--- config.mk ---
export PLATFORM = ihp-sg13g2
export DESIGN_NAME = cpu_run_ctrl_flat
export DESIGN_NICKNAME = d
export VERILOG_FILES = /design/src/rtl/cpu_run_ctrl_if.sv /design/src/rtl/cpu_run_ctrl.sv /design/src/flat_wrapper.sv
export SDC_FILE = /design/constraint.sdc
export NUM_CORES = 1
export LEC_CHECK = 0
export BUFFER_PORTS_ARGS = -buffer_cell sg13g2_buf_2
export CAP_MARGIN = 20
export CORE_MARGIN = 20
export CORE_UTILIZATION = 30
export CTS_CLUSTER_DIAMETER = 40
export DETAILED_ROUTE_END_ITERATION = 10
export GPL_TIMING_DRIVEN = 0
export PLACE_DENSITY_LB_ADDON = 0.2
export SETUP_SLACK_MARGIN = 0.1
export SLEW_MARGIN = 25
export SYNTH_ARGS = -nofsm -noshare
export SYNTH_HDL_FRONTEND = slang
export SYNTH_SLANG_ARGS = --single-unit
--- constraint.sdc ---
create_clock -name clk -period 2 [get_ports clk]
set_input_delay 0.2 -clock clk [delete_from_list [all_inputs] [get_ports clk]]
set_output_delay 0.2 -clock clk [all_outputs]
set_load 0.02 [all_outputs]
--- src/rtl/cpu_run_ctrl_if.sv ---
// Debug/host command port of the run controller: one command per cycle while
// cmd_valid is high, plus a one-cycle error pulse back to the host.
interface cpu_run_ctrl_if;
    logic        cmd_valid;
    logic [2:0]  cmd_op;
    logic [31:0] cmd_arg;
    logic        cmd_err;

    modport master (
        output cmd_valid,
        output cmd_op,
        output cmd_arg,
        input  cmd_err
    );

    modport slave (
        input  cmd_valid,
        input  cmd_op,
        input  cmd_arg,
        output cmd_err
    );
endinterface

--- src/rtl/cpu_run_ctrl.sv ---
// Run/halt/single-step controller for a single-cycle RV32I core. It provides
// the commit enable, one hardware breakpoint, EBREAK halting and a retired-instruction count.
module cpu_run_ctrl #(
    parameter bit START_HALTED = 1'b0,
    parameter int CNT_W        = 32
) (
    input  logic                 clk,
    input  logic                 reset,
    cpu_run_ctrl_if.slave        cmd,
    input  logic [31:0]          PC,
    input  logic [31:0]          Instr,
    output logic                 cpu_en,
    output logic                 halted,
    output logic [1:0]           halt_cause,
    output logic                 bp_active,
    output logic [CNT_W-1:0]     instret
);

    typedef enum logic [1:0] {
        S_RUN    = 2'd0,
        S_STEP   = 2'd1,
        S_HALTED = 2'd2
    } state_t;

    localparam state_t     RESET_STATE = START_HALTED ? S_HALTED : S_RUN;
    localparam logic [31:0] EBREAK     = 32'h0010_0073;

    localparam logic [2:0] OP_HALT   = 3'b000;
    localparam logic [2:0] OP_RESUME = 3'b001;
    localparam logic [2:0] OP_STEP   = 3'b010;
    localparam logic [2:0] OP_SETBP  = 3'b011;
    localparam logic [2:0] OP_CLRBP  = 3'b100;

    localparam logic [1:0] CAUSE_CMD  = 2'b00;
    localparam logic [1:0] CAUSE_BP   = 2'b01;
    localparam logic [1:0] CAUSE_EB   = 2'b10;
    localparam logic [1:0] CAUSE_STEP = 2'b11;

    state_t             r_state;
    logic [1:0]         r_halt_cause;
    logic [CNT_W-1:0]   r_instret;
    logic               r_bp_active;
    logic [31:0]        r_bp_addr;
    logic [CNT_W-1:0]   r_step_rem;
    logic               r_skip;
    logic               r_cmd_err;

    state_t             w_state_next;
    logic [1:0]         w_cause_next;
    logic [CNT_W-1:0]   w_step_rem_next;

    logic w_hit_bp;
    logic w_hit_eb;
    logic w_cpu_en;
    logic w_executing;
    logic w_cmd_halt;
    logic w_cmd_resume;
    logic w_cmd_step;
    logic w_cmd_setbp;
    logic w_cmd_clrbp;
    logic w_resume_ok;
    logic w_step_ok;
    logic w_illegal;

    // skip masks the stop checks for the one instruction we were parked on.
    assign w_hit_bp    = r_bp_active && (PC == r_bp_addr) && !r_skip;
    assign w_hit_eb    = (Instr == EBREAK) && !r_skip;
    assign w_executing = (r_state == S_RUN) || (r_state == S_STEP);
    assign w_cpu_en    = w_executing && !w_hit_bp && !w_hit_eb;

    assign w_cmd_halt   = cmd.cmd_valid && (cmd.cmd_op == OP_HALT);
    assign w_cmd_resume = cmd.cmd_valid && (cmd.cmd_op == OP_RESUME);
    assign w_cmd_step   = cmd.cmd_valid && (cmd.cmd_op == OP_STEP);
    assign w_cmd_setbp  = cmd.cmd_valid && (cmd.cmd_op == OP_SETBP);
    assign w_cmd_clrbp  = cmd.cmd_valid && (cmd.cmd_op == OP_CLRBP);

    assign w_resume_ok = w_cmd_resume && !w_executing;
    assign w_step_ok   = w_cmd_step && !w_executing;
    assign w_illegal   = cmd.cmd_valid &&
                         (((w_cmd_resume || w_cmd_step) && w_executing) ||
                          (cmd.cmd_op > OP_CLRBP));

    always_comb begin
        w_state_next    = r_state;
        w_cause_next    = r_halt_cause;
        w_step_rem_next = r_step_rem;
        case (r_state)
            S_RUN: begin
                if (w_hit_bp) begin
                    w_state_next = S_HALTED;
                    w_cause_next = CAUSE_BP;
                end else if (w_hit_eb) begin
                    w_state_next = S_HALTED;
                    w_cause_next = CAUSE_EB;
                end else if (w_cmd_halt) begin
                    w_state_next = S_HALTED;
                    w_cause_next = CAUSE_CMD;
                end
            end
            S_STEP: begin
                if (w_cpu_en) begin
                    w_step_rem_next = r_step_rem - CNT_W'(1);
                end
                if (w_hit_bp) begin
                    w_state_next = S_HALTED;
                    w_cause_next = CAUSE_BP;
                end else if (w_hit_eb) begin
                    w_state_next = S_HALTED;
                    w_cause_next = CAUSE_EB;
                end else if (w_cpu_en && (r_step_rem == CNT_W'(1))) begin
                    w_state_next = S_HALTED;
                    w_cause_next = CAUSE_STEP;
                end else if (w_cmd_halt) begin
                    w_state_next = S_HALTED;
                    w_cause_next = CAUSE_CMD;
                end
            end
            S_HALTED: begin
                if (w_resume_ok) begin
                    w_state_next = S_RUN;
                end else if (w_step_ok) begin
                    // A zero count still executes one instruction.
                    w_state_next    = S_STEP;
                    w_step_rem_next = (cmd.cmd_arg == 32'd0) ? CNT_W'(1)
                                                             : CNT_W'(cmd.cmd_arg);
                end
            end
            default: begin
                w_state_next = S_HALTED;
            end
        endcase
    end

    always_ff @(posedge clk) begin
        if (reset) begin
            r_state      <= RESET_STATE;
            r_halt_cause <= CAUSE_CMD;
            r_instret    <= '0;
            r_bp_active  <= 1'b0;
            r_bp_addr    <= 32'd0;
            r_step_rem   <= '0;
            r_skip       <= 1'b0;
            r_cmd_err    <= 1'b0;
        end else begin
            r_state      <= w_state_next;
            r_halt_cause <= w_cause_next;
            r_step_rem   <= w_step_rem_next;
            r_cmd_err    <= w_illegal;
            if (w_cpu_en) begin
                r_instret <= r_instret + CNT_W'(1);
            end
            if (w_resume_ok || w_step_ok) begin
                r_skip <= 1'b1;
            end else if (w_cpu_en) begin
                r_skip <= 1'b0;
            end
            if (w_cmd_setbp) begin
                r_bp_addr   <= cmd.cmd_arg;
                r_bp_active <= 1'b1;
            end else if (w_cmd_clrbp) begin
                r_bp_active <= 1'b0;
            end
        end
    end

    assign cpu_en      = w_cpu_en;
    assign halted      = (r_state == S_HALTED);
    assign halt_cause  = r_halt_cause;
    assign bp_active   = r_bp_active;
    assign instret     = r_instret;
    assign cmd.cmd_err = r_cmd_err;

endmodule

--- src/flat_wrapper.sv ---
// flat-port wrapper written by rule: the top's interface ports become plain ports
module cpu_run_ctrl_flat 
#(
    parameter bit START_HALTED = 1'b0,
    parameter int CNT_W        = 32
)
  (clk, reset, PC, Instr, cpu_en, halted, halt_cause, bp_active, instret, cmd_cmd_valid, cmd_cmd_op, cmd_cmd_arg, cmd_cmd_err);
  cpu_run_ctrl_if cmd_i ();
  input  logic clk;
  input  logic reset;
  input  logic [31:0] PC;
  input  logic [31:0] Instr;
  output logic cpu_en;
  output logic halted;
  output logic [1:0] halt_cause;
  output logic bp_active;
  output logic [CNT_W-1:0] instret;
  input wire logic [$bits(cmd_i.cmd_valid)-1:0] cmd_cmd_valid;
  input wire logic [$bits(cmd_i.cmd_op)-1:0] cmd_cmd_op;
  input wire logic [$bits(cmd_i.cmd_arg)-1:0] cmd_cmd_arg;
  output wire logic [$bits(cmd_i.cmd_err)-1:0] cmd_cmd_err;
  assign cmd_i.cmd_valid = cmd_cmd_valid;
  assign cmd_i.cmd_op = cmd_cmd_op;
  assign cmd_i.cmd_arg = cmd_cmd_arg;
  assign cmd_cmd_err = cmd_i.cmd_err;
  cpu_run_ctrl #(.START_HALTED(START_HALTED), .CNT_W(CNT_W)) u_core (.clk(clk), .reset(reset), .cmd(cmd_i), .PC(PC), .Instr(Instr), .cpu_en(cpu_en), .halted(halted), .halt_cause(halt_cause), .bp_active(bp_active), .instret(instret));
endmodule
==> impl_metrics.toml, run 1 <==
[detailed_routing]
drtAntennaViolNets = 0
vias = 6216
drt-initial-drc-count = 326
wire_per_inst_um = 29.2
firstDrtPassIters = 5
via_per_inst = 5.81
drc = 0
wl_um = 31200

[sta]
setup_viol = 0
period_minus_slack_ns = 1.79
worstMarginPinSlew_ns = 0.503
drv_slew = 0
max_freq_mhz = 557
drv_fanout = 1
fin_crit_sh_pct = 89.7
clock_skew_ns = 0.00755
slew_headroom_pct = 80.0
hold_viol_final = 0
rsz0062_at_grt = "yes"

[global_routing]
grt_pass1_vias = 6441
grt_pass1_wl_um = 46500
top_usage_layer = "Metal2"
grt_use_total_pct = 7.63
use_metal4_pct = 0.113
metal2_usage_pct = 18.3
antenna_found_initial = 0
gr-total-overflow = 0
use_metal3_pct = 12.7
grt_start_max_net_pins = 17

[synthesis]
synth.avg_cell_area_um2 = 15.0
synth_cells = 743
synth.cell_area_mm2 = 0.0111
ys_ff_latch = 103
yosys_warnings = 1
netlist-cell-type-count = 34
yosysSeqAreaShare_pct = 45.3

[power_and_ir_drop]
sw_frac_of_total_pct = 17.8
p_switching_mw = 0.907
seq_power_share_pct = 55.6
p_per_area_mw_per_mm2 = 348
leakage_nw = 1410
power.share.clock_pct = 36.6
peakVddDrop_mv = 5.56
pwr-share-comb_pct = 7.9
p_int_mw = 4.20

[worst_setup_path]
cp-start-kind = "flop"
worstRegToRegCells = 10
cp.arrival_ns = 1.97
critPathMaxFanout = 7
cp.required_ns = 2.17
crit_path_end_kind = "flop"
crit_type = "flop to flop"
reg2reg_setup_slack_ns = 0.21

[clock_network]
clk_latency_ns = 0.31
cts_tree = "built"
cts.sinks = 103
holdBufCountCts = 0
clockBufferDepth = 2
clockRootBuffer = "buf_8"
cts_buffers = 17
htreeDepth = 4
path_clk_slew_ns = 0.03

[finish]
syn_to_final_growth_pct = 31.9
diodes = 0
drive_gt1_share_pct = 19.6
utilization_pct = 40.5
nNetsFinal = 1165
postLayoutCellArea_mm2 = 0.0147
fillers = 2337

[run_status]
failed_checks = "max-fanout violations"
status = "complete, but fails checks"

[hold_path]
hold_path_class = "input port to flop"
min_path_cells = 3

[die]
start_util_pct = 30.7
rows = 50
die-area_mm2 = 0.0541
die_x_um = 233
n_tap_cell = 0
die-height_um = 233
core_area_mm2 = 0.0363
pin_count = 140

[placed_design]
dpl_cell_area_mm2 = 0.0134
place.gp.congestion = 0.538
hpwl_um = 25200
portBuffers = 137

[flow_run]
maxCapViolations = 0
-- worst paths after layout --
| check | start | to |
|---|---|---|
| worst min register to register | u_core.r_bp_addr[28]$_SDFFE_PP0P_ | u_core.r_bp_addr[28]$_SDFFE_PP0P_ |
| worst max-delay path | u_core.instret[4]$_SDFFE_PP0P_ | u_core.instret[27]$_SDFFE_PP0P_ |
| worst max register to register | u_core.instret[4]$_SDFFE_PP0P_ | u_core.instret[27]$_SDFFE_PP0P_ |
| worst min-delay path | cmd_cmd_arg[0] | u_core.r_bp_addr[0]$_SDFFE_PP0P_ |
-- power by group through the flow --
stage | Sequential, mW | Combinational, mW | Clock, mW
finish | 2.84 | 0.403 | 1.87
global route | 2.84 | 0.448 | 1.98
CTS | 2.84 | 0.393 | 1.91
detailed placement | 2.86 | 0.389 | 0
global placement | 2.86 | 0.375 | 0
floorplan | 2.86 | 0.209 | 0
-- cells in the final DEF, fill, tap and decap left out, drive strengths merged, types with 32 or more instances in the layout --
master and count:
nor2 43, dfrbpq 103, a21oi 102, tiehi 103, inv 41, nand2 112
buf 266, nor4 32, o21ai 66, xnor2 32
-- stage by stage --
stage / total power [mW] / instances / hold slack (ns) / TNS (ns) / setup WS, ns
2_1_floorplan: 3.07 / 845 / 0.281 / 0 / 0.326
3_3_place_gp: 3.24 / 982 / 0.297 / -2.40 / -0.132
3_5_place_dp: 3.25 / 1019 / 0.298 / -8.32 / -0.339
4_1_cts: 5.14 / 1052 / 0.0668 / 0 / 0.0828
5_1_grt: 5.27 / 1070 / 0.0481 / 0 / 0.0724
6_report: 5.11 / 1070 / 0.0847 / 0 / 0.205
-- Yosys cell counts --
library cell | n | area share [%]
and2_1 | 16 | 1.3
buf_1 | 41 | 2.7
and4_1 | 8 | 1.0
a22oi_1 | 4 | 0.39
buf_4 | 1 | 0.13
or3_1 | 14 | 1.6
and3_2 | 2 | 0.23
or4_1 | 2 | 0.26
nor4_2 | 4 | 0.78
or2_1 | 8 | 0.65
nand3b_1 | 11 | 1.3
nand2b_1 | 5 | 0.41
a21oi_1 | 102 | 8.3
inv_1 | 31 | 1.5
nor3_1 | 18 | 1.5
tiehi | 1 | 0.065
a21o_1 | 6 | 0.68
nand4_1 | 27 | 2.6
nand3_1 | 14 | 1.1
nor3_2 | 1 | 0.15
inv_2 | 1 | 0.065
xnor2_1 | 32 | 4.2
xor2_1 | 8 | 1.0
nor4_1 | 28 | 2.7
o21ai_1 | 66 | 5.4
mux2_1 | 11 | 1.8
buf_16 | 1 | 0.41
nor2b_1 | 4 | 0.33
buf_2 | 7 | 0.57
a221oi_1 | 7 | 0.91
and3_1 | 4 | 0.46
nand2_1 | 112 | 7.3
dfrbpq_1 | 103 | 45
nor2_1 | 43 | 2.8
-- routing by layer --
metal / part of all wire (%) / vias up / wire, um
Metal1: - / 3237 / -
Metal2: 51 / 2811 / 16000
Metal3: 46 / 168 / 14300
Metal4: 3.1 / 0 / 979
Metal5: 0 / - / 0
-- cells by family (layout without fill, tap and decap cells) --
family / Yosys count / after routing / share of synthesized area, %
mux: 11 / 11 / 1.79
buf+inv: 82 / 307 / 5.36
other cells: 1 / 103 / 0.0652
flops: 103 / 103 / 45.3
xor+xnor: 40 / 40 / 5.22
compound gates: 185 / 185 / 15.7
simple gates: 321 / 321 / 26.6
-- cell type report --
class	instances	area [um^2]	share of cell area (%)
timing repair buffer	199	1860	12.6
sequential	103	5060	34.5
buffer	50	494	3.36
clock inverter	9	49.0	0.334
inverter	32	178	1.21
multi-input combinational	557	5540	37.8
clock buffer	17	749	5.10
tie	103	748	5.09
-- critical path, stage by stage (launching register included) --
cell and delay, ns:
dfrbpq_1 0.26, nand4_1 0.14, buf_2 0.11, nor4_2 0.16, and4_1 0.22, and3_1 0.13, nand4_1 0.13, buf_4 0.12
buf_1 0.13, or3_1 0.17, a21oi_1 0.08
-- state kept, by name (all words and copies together) (netlist names) --
signal	flops
u_core.bp_active	1
u_core.cmd.cmd_err	1
u_core.halt_cause	2
u_core.instret	32
u_core.r_bp_addr	32
u_core.r_skip	1
u_core.r_state	2
u_core.r_step_rem	32
-- what timing repair did --
action / 4_1_cts / 5_1_grt
setup buffers: 7 / 18
hold endpoints to repair: 0 / 0
resized for setup: 17 / 36
endpoints found under the setup margin: 51 / 51
pin swaps: 6 / 13
gates cloned: 0 / 0
No activity file was read; power rests on OpenSTA's default activity.
==> inputs of run 2 (changes only) <==
--- a/config.mk
+++ b/config.mk
@@ -11,7 +11,7 @@
 export CORE_UTILIZATION = 30
 export CTS_CLUSTER_DIAMETER = 40
 export DETAILED_ROUTE_END_ITERATION = 10
-export GPL_TIMING_DRIVEN = 0
+export GPL_TIMING_DRIVEN = 1
 export PLACE_DENSITY_LB_ADDON = 0.2
 export SETUP_SLACK_MARGIN = 0.1
 export SLEW_MARGIN = 25
==> run 2 against run 1 <==
The run still ends with max-fanout violations unresolved. Critical path type is now flop to output pin. Register-to-register slack gained 0.08 ns. Largest cell class unchanged. Maximum frequency grew 4.0%. Clock skew shrank 0.0016 ns. Sequential power is essentially flat. Final cell count shrank 2.2%. Design area shrank 2.9%.
==> impl_metrics.toml, run 2 (synthesis results as in run 1) <==
[finish]
final_common_cell = "buf_2"
layout_common_cells = "buf_2, nand2_1, tiehi"
diodes = 0
drive_gt1_share_pct = 17.4
nNetsFinal = 1141
syn_to_final_growth_pct = 28.1

[clock_network]
cts_buffers = 17
clockBufferDepth = 2
holdBufCountCts = 0
clk_latency_ns = 0.30
clockRootBuffer = "buf_8"
path_clk_slew_ns = 0.03
cts.sinks = 103
htreeDepth = 4
cts_tree = "built"

[run_status]
failed_checks = "max-fanout violations"
status = "complete, but fails checks"

[worst_setup_path]
max_stage_delay_ns = 0.20
critPathMaxFanout = 5
crit_path_end_kind = "output pin"
path_cells = "xnor2_1 -> nand4_1 -> nor4_2 -> buf_2 -> nand4_1 -> buf_2 -> nand3_1 -> inv_2 -> buf_8"
crit_type = "flop to output pin"
critPathSlowestCell = "dfrbpq_1"
cp.arrival_ns = 1.53
cp-start-kind = "flop"
cp.required_ns = 1.80

[die]
pin_count = 140
rows = 50
n_tap_cell = 0
start_util_pct = 30.7
die_x_um = 233
die-area_mm2 = 0.0541
core_area_mm2 = 0.0363
die-height_um = 233

[sta]
fin_crit_sh_pct = 86.3
fin_setup_tns_ns = 0
rsz0062_at_grt = "no"
setup_viol = 0
max_freq_mhz = 580
drv_fanout = 1
clock_skew_ns = 0.00597
hold_viol_final = 0
slew_headroom_pct = 76.5
drv_slew = 0
worstMarginPinSlew_ns = 0.589
period_minus_slack_ns = 1.73
worst_slack_ns = 0.274
holdWs_ns = 0.0877

[placed_design]
hpwl_um = 22600
pre_cts_ws_ns = 0.0967
portBuffers = 139
place.gp.congestion = 0.538

[detailed_routing]
vias = 5835
wl_um = 27700
wire_per_inst_um = 26.5
drt-initial-drc-count = 261
drc = 0
via_per_inst = 5.58
firstDrtPassIters = 4
drtAntennaViolNets = 0

[global_routing]
grt_pass1_vias = 6104
grt_start_max_net_pins = 17
grt_pass1_wl_um = 42200
antenna_found_initial = 0
gr-total-overflow = 0
grt_use_total_pct = 6.80

[power_and_ir_drop]
peakVddDrop_mv = 13.0
p_per_area_mw_per_mm2 = 356
leakage_nw = 1430
power_mw = 5.08

[hold_path]
hold_path_class = "input port to flop"

[flow_run]
maxCapViolations = 0
-- run 2: where the power goes --
group	internal, mW	total [mW]	switching (mW)
combinational	0.159	0.378	0.219
clock	1.21	1.86	0.648
sequential	2.82	2.84	0.0154
total	4.19	5.08	0.882
-- run 2: final cells by class --
| cell class | instances | area [um^2] |
|---|---|---|
| timing repair buffer | 225 | 1970 |
| fill | 2356 | 22000 |
| tie | 103 | 748 |
| clock buffer | 17 | 749 |
| multi-input combinational | 557 | 5510 |
| clock inverter | 9 | 49.0 |
| inverter | 32 | 178 |
| sequential | 103 | 5050 |
-- run 2: worst paths after layout --
path	from	end	slack, ns	cells past startpoint
hold reg to reg	u_core.r_bp_addr[4]$_SDFFE_PP0P_	u_core.r_bp_addr[4]$_SDFFE_PP0P_	0.31	2
setup reg to reg	u_core.r_bp_addr[26]$_SDFFE_PP0P_	u_core.r_step_rem[3]$_SDFFE_PP0P_	0.29	12
hold / removal	cmd_cmd_arg[20]	u_core.r_bp_addr[20]$_SDFFE_PP0P_	0.09	3
setup / recovery	u_core.r_bp_addr[26]$_SDFFE_PP0P_	cpu_en	0.27	9
-- run 2: critical path, delay by kind of cell, from the launching register on --
kind                      cells  cell delay, ns
and+or+nand+nor               4            0.49
buffers and inverters         4            0.42
DFF                           1            0.20
xor gates and xnor gates      1            0.11
-- run 2: metal layers --
layer / part of all wire [%] / vias up / wire (um) / global-route usage, %
Metal4: 1.9 / 0 / 519 / 0
Metal1: - / 3181 / - / -
Metal2: 52 / 2585 / 14400 / 16.3
Metal3: 46 / 69 / 12800 / 11.4
Metal5: 0 / - / 0 / 0
-- run 2: stage by stage --
stage / cells / utilization [%] / area, um^2
finish: 1046 / 39.3 / 14300
global route: 1046 / 39.3 / 14300
CTS: 1040 / 39.1 / 14200
detailed placement: 1014 / 36.8 / 13400
global placement: 1014 / 36.8 / 13400
floorplan: 845 / - / 11900
-- run 2: timing repair --
action	CTS	global route
gates resized for setup	3	5
setup buffers	0	6
setup endpoints to repair	1	9
cloned	0	0
pin swaps	0	5
==> inputs of run 3 (changes only) <==
==> constraint.sdc (replaced) <==
create_clock -name clk -period 1.6 [get_ports clk]
set_input_delay 0.16 -clock clk [delete_from_list [all_inputs] [get_ports clk]]
set_output_delay 0.16 -clock clk [all_outputs]
set_load 0.02 [all_outputs]
==> run 3 against run 2 <==
The run ends with max-fanout violations, negative setup slack unresolved. Clock-buffer cell count grew 6. Register-to-register slack worse by 0.33 ns. Critical path depth increased by 2. Wire length is 5.5% higher. Clock skew is 0.0020 ns lower. Clock power increased by 27%. Largest power group unchanged.
==> impl_metrics.toml, run 3 (synthesis results as in run 1) <==
[worst_setup_path]
cp-startpoint = "u_core.r_bp_addr[28]$_SDFFE_PP0P_"
crit_type = "flop to flop"
timing.rr.end = "u_core.r_step_rem[18]$_SDFFE_PP0P_"
worstRegToRegCells = 11
rr_startpoint = "u_core.r_bp_addr[28]$_SDFFE_PP0P_"
reg2reg_setup_slack_ns = -0.04
worstSetupEndpoint = "u_core.r_step_rem[18]$_SDFFE_PP0P_"
critPathMaxFanout = 5
cp-start-kind = "flop"
cp.arrival_ns = 1.80
cp.required_ns = 1.76
crit_path_end_kind = "flop"

[finish]
drive_gt1_share_pct = 22.8
fillers = 2308
multi_input_area_mm2 = 0.00565
utilization_pct = 43.5
fin_cells = 1159
diodes = 0
final_common_cell = "buf_2"
nNetsFinal = 1248
register_area_mm2 = 0.00508
layout_common_cells = "buf_2, buf_1, nand2_1"
syn_to_final_growth_pct = 41.9

[die]
pin_count = 140
die-height_um = 233
start_util_pct = 30.7
n_tap_cell = 0
core_area_mm2 = 0.0363
die_x_um = 233
die-area_mm2 = 0.0541
rows = 50

[clock_network]
clockBufferDepth = 2
cts_tree = "built"
cts.sinks = 103
clk_latency_ns = 0.30
holdBufCountCts = 0
clockRootBuffer = "buf_8"
path_clk_slew_ns = 0.03
htreeDepth = 4
cts_buffers = 17

[detailed_routing]
metal2_length_um = 15800
firstDrtPassIters = 4
vias = 6288
drt-initial-drc-count = 351
top_layer = "Metal5"
via_per_inst = 5.43
wl_um = 29200
metal4_length_um = 388
wire_per_inst_um = 25.2
drc = 0
drtAntennaViolNets = 0
metal3_length_um = 12900

[global_routing]
grt_start_max_net_pins = 17
grt_pass1_wl_um = 43600
grt_use_total_pct = 7.02
gr-total-overflow = 0
grt_pass1_vias = 6386
antenna_found_initial = 0

[power_and_ir_drop]
p_per_area_mw_per_mm2 = 408
leakage_nw = 1350
power_mw = 6.45
peakVddDrop_mv = 22.8

[sta]
holdWs_ns = 0.0462
clock_skew_ns = 0.00398
slew_headroom_pct = 88.2
fin_setup_tns_ns = -0.354
drv_fanout = 1
worstMarginPinSlew_ns = 0.295
max_freq_mhz = 609
hold_viol_final = 0
period_minus_slack_ns = 1.64
fin_crit_sh_pct = 103
rsz0062_at_grt = "yes"
worst_slack_ns = -0.0409
setup_viol = 20
drv_slew = 0

[placed_design]
portBuffers = 139
hpwl_um = 23200
place.gp.congestion = 0.543
post-place-cells = 1080

[run_status]
status = "complete, but fails checks"
failed_checks = "max-fanout violations, negative setup slack"

[flow_run]
maxCapViolations = 0

[hold_path]
hold_path_class = "input port to flop"
run 3: worst min-delay path by stage:
stage,cells after the start,from,endpoint,slack (ns)
after CTS,3,cmd_cmd_arg[0],u_core.r_bp_addr[0]$_SDFFE_PP0P_,0.03
after global routing,3,cmd_cmd_arg[0],u_core.r_bp_addr[0]$_SDFFE_PP0P_,0.03
final,3,cmd_cmd_arg[0],u_core.r_bp_addr[0]$_SDFFE_PP0P_,0.05
after detailed placement,2,u_core.r_step_rem[30]$_SDFFE_PP0P_,u_core.r_step_rem[30]$_SDFFE_PP0P_,0.30
after global placement,2,u_core.r_bp_addr[17]$_SDFFE_PP0P_,u_core.r_bp_addr[17]$_SDFFE_PP0P_,0.30
after floorplan,2,cmd_cmd_arg[0],u_core.r_bp_addr[0]$_SDFFE_PP0P_,0.27
run 3: where the power goes:
group	internal [mW]	switching [mW]
clock	1.56	0.811
sequential	3.53	0.0157
combinational	0.240	0.297
run 3: routing by layer:
| layer | track usage [%] | vias up |
|---|---|---|
| Metal3 | 11.2 | 87 |
| Metal5 | 0 | - |
| Metal4 | 0 | 4 |
| Metal1 | - | 3413 |
| Metal2 | 17.6 | 2784 |
run 3: final cells by class:
cell class,instances,share of cell area (%)
Clock buffer,23,5.02
Inverter,32,1.14
Clock inverter,9,0.310
Tie cell,103,4.73
Timing Repair Buffer,332,20.9
Sequential cell,103,32.1
Multi-Input combinational cell,557,35.8
run 3: critical path: stages, from the launching register on:
cell and delay [ns]:
dfrbpq_1 0.18, xor2_1 0.10, nor4_2 0.16, buf_2 0.11, and4_1 0.15, nand4_1 0.14, buf_4 0.11, buf_4 0.09
a21o_1 0.15, buf_8 0.10, buf_4 0.08, a221oi_1 0.13
run 3: what timing repair did:
item / 4_1_cts / 5_1_grt
pin swaps: 29 / 54
hold endpoints to repair: 0 / 0
gates resized for setup: 34 / 37
setup buffers: 28 / 19
endpoints found under the setup margin: 64 / 70
run 3: metrics by stage:
step / worst slack, ns / cell area [um^2]
after detailed placement: -0.197 / 14000
final: -0.0409 / 15800
after floorplan: 0.0276 / 11900
after global placement: -0.169 / 14000
after CTS: -0.0982 / 15400
after global routing: -0.167 / 15800
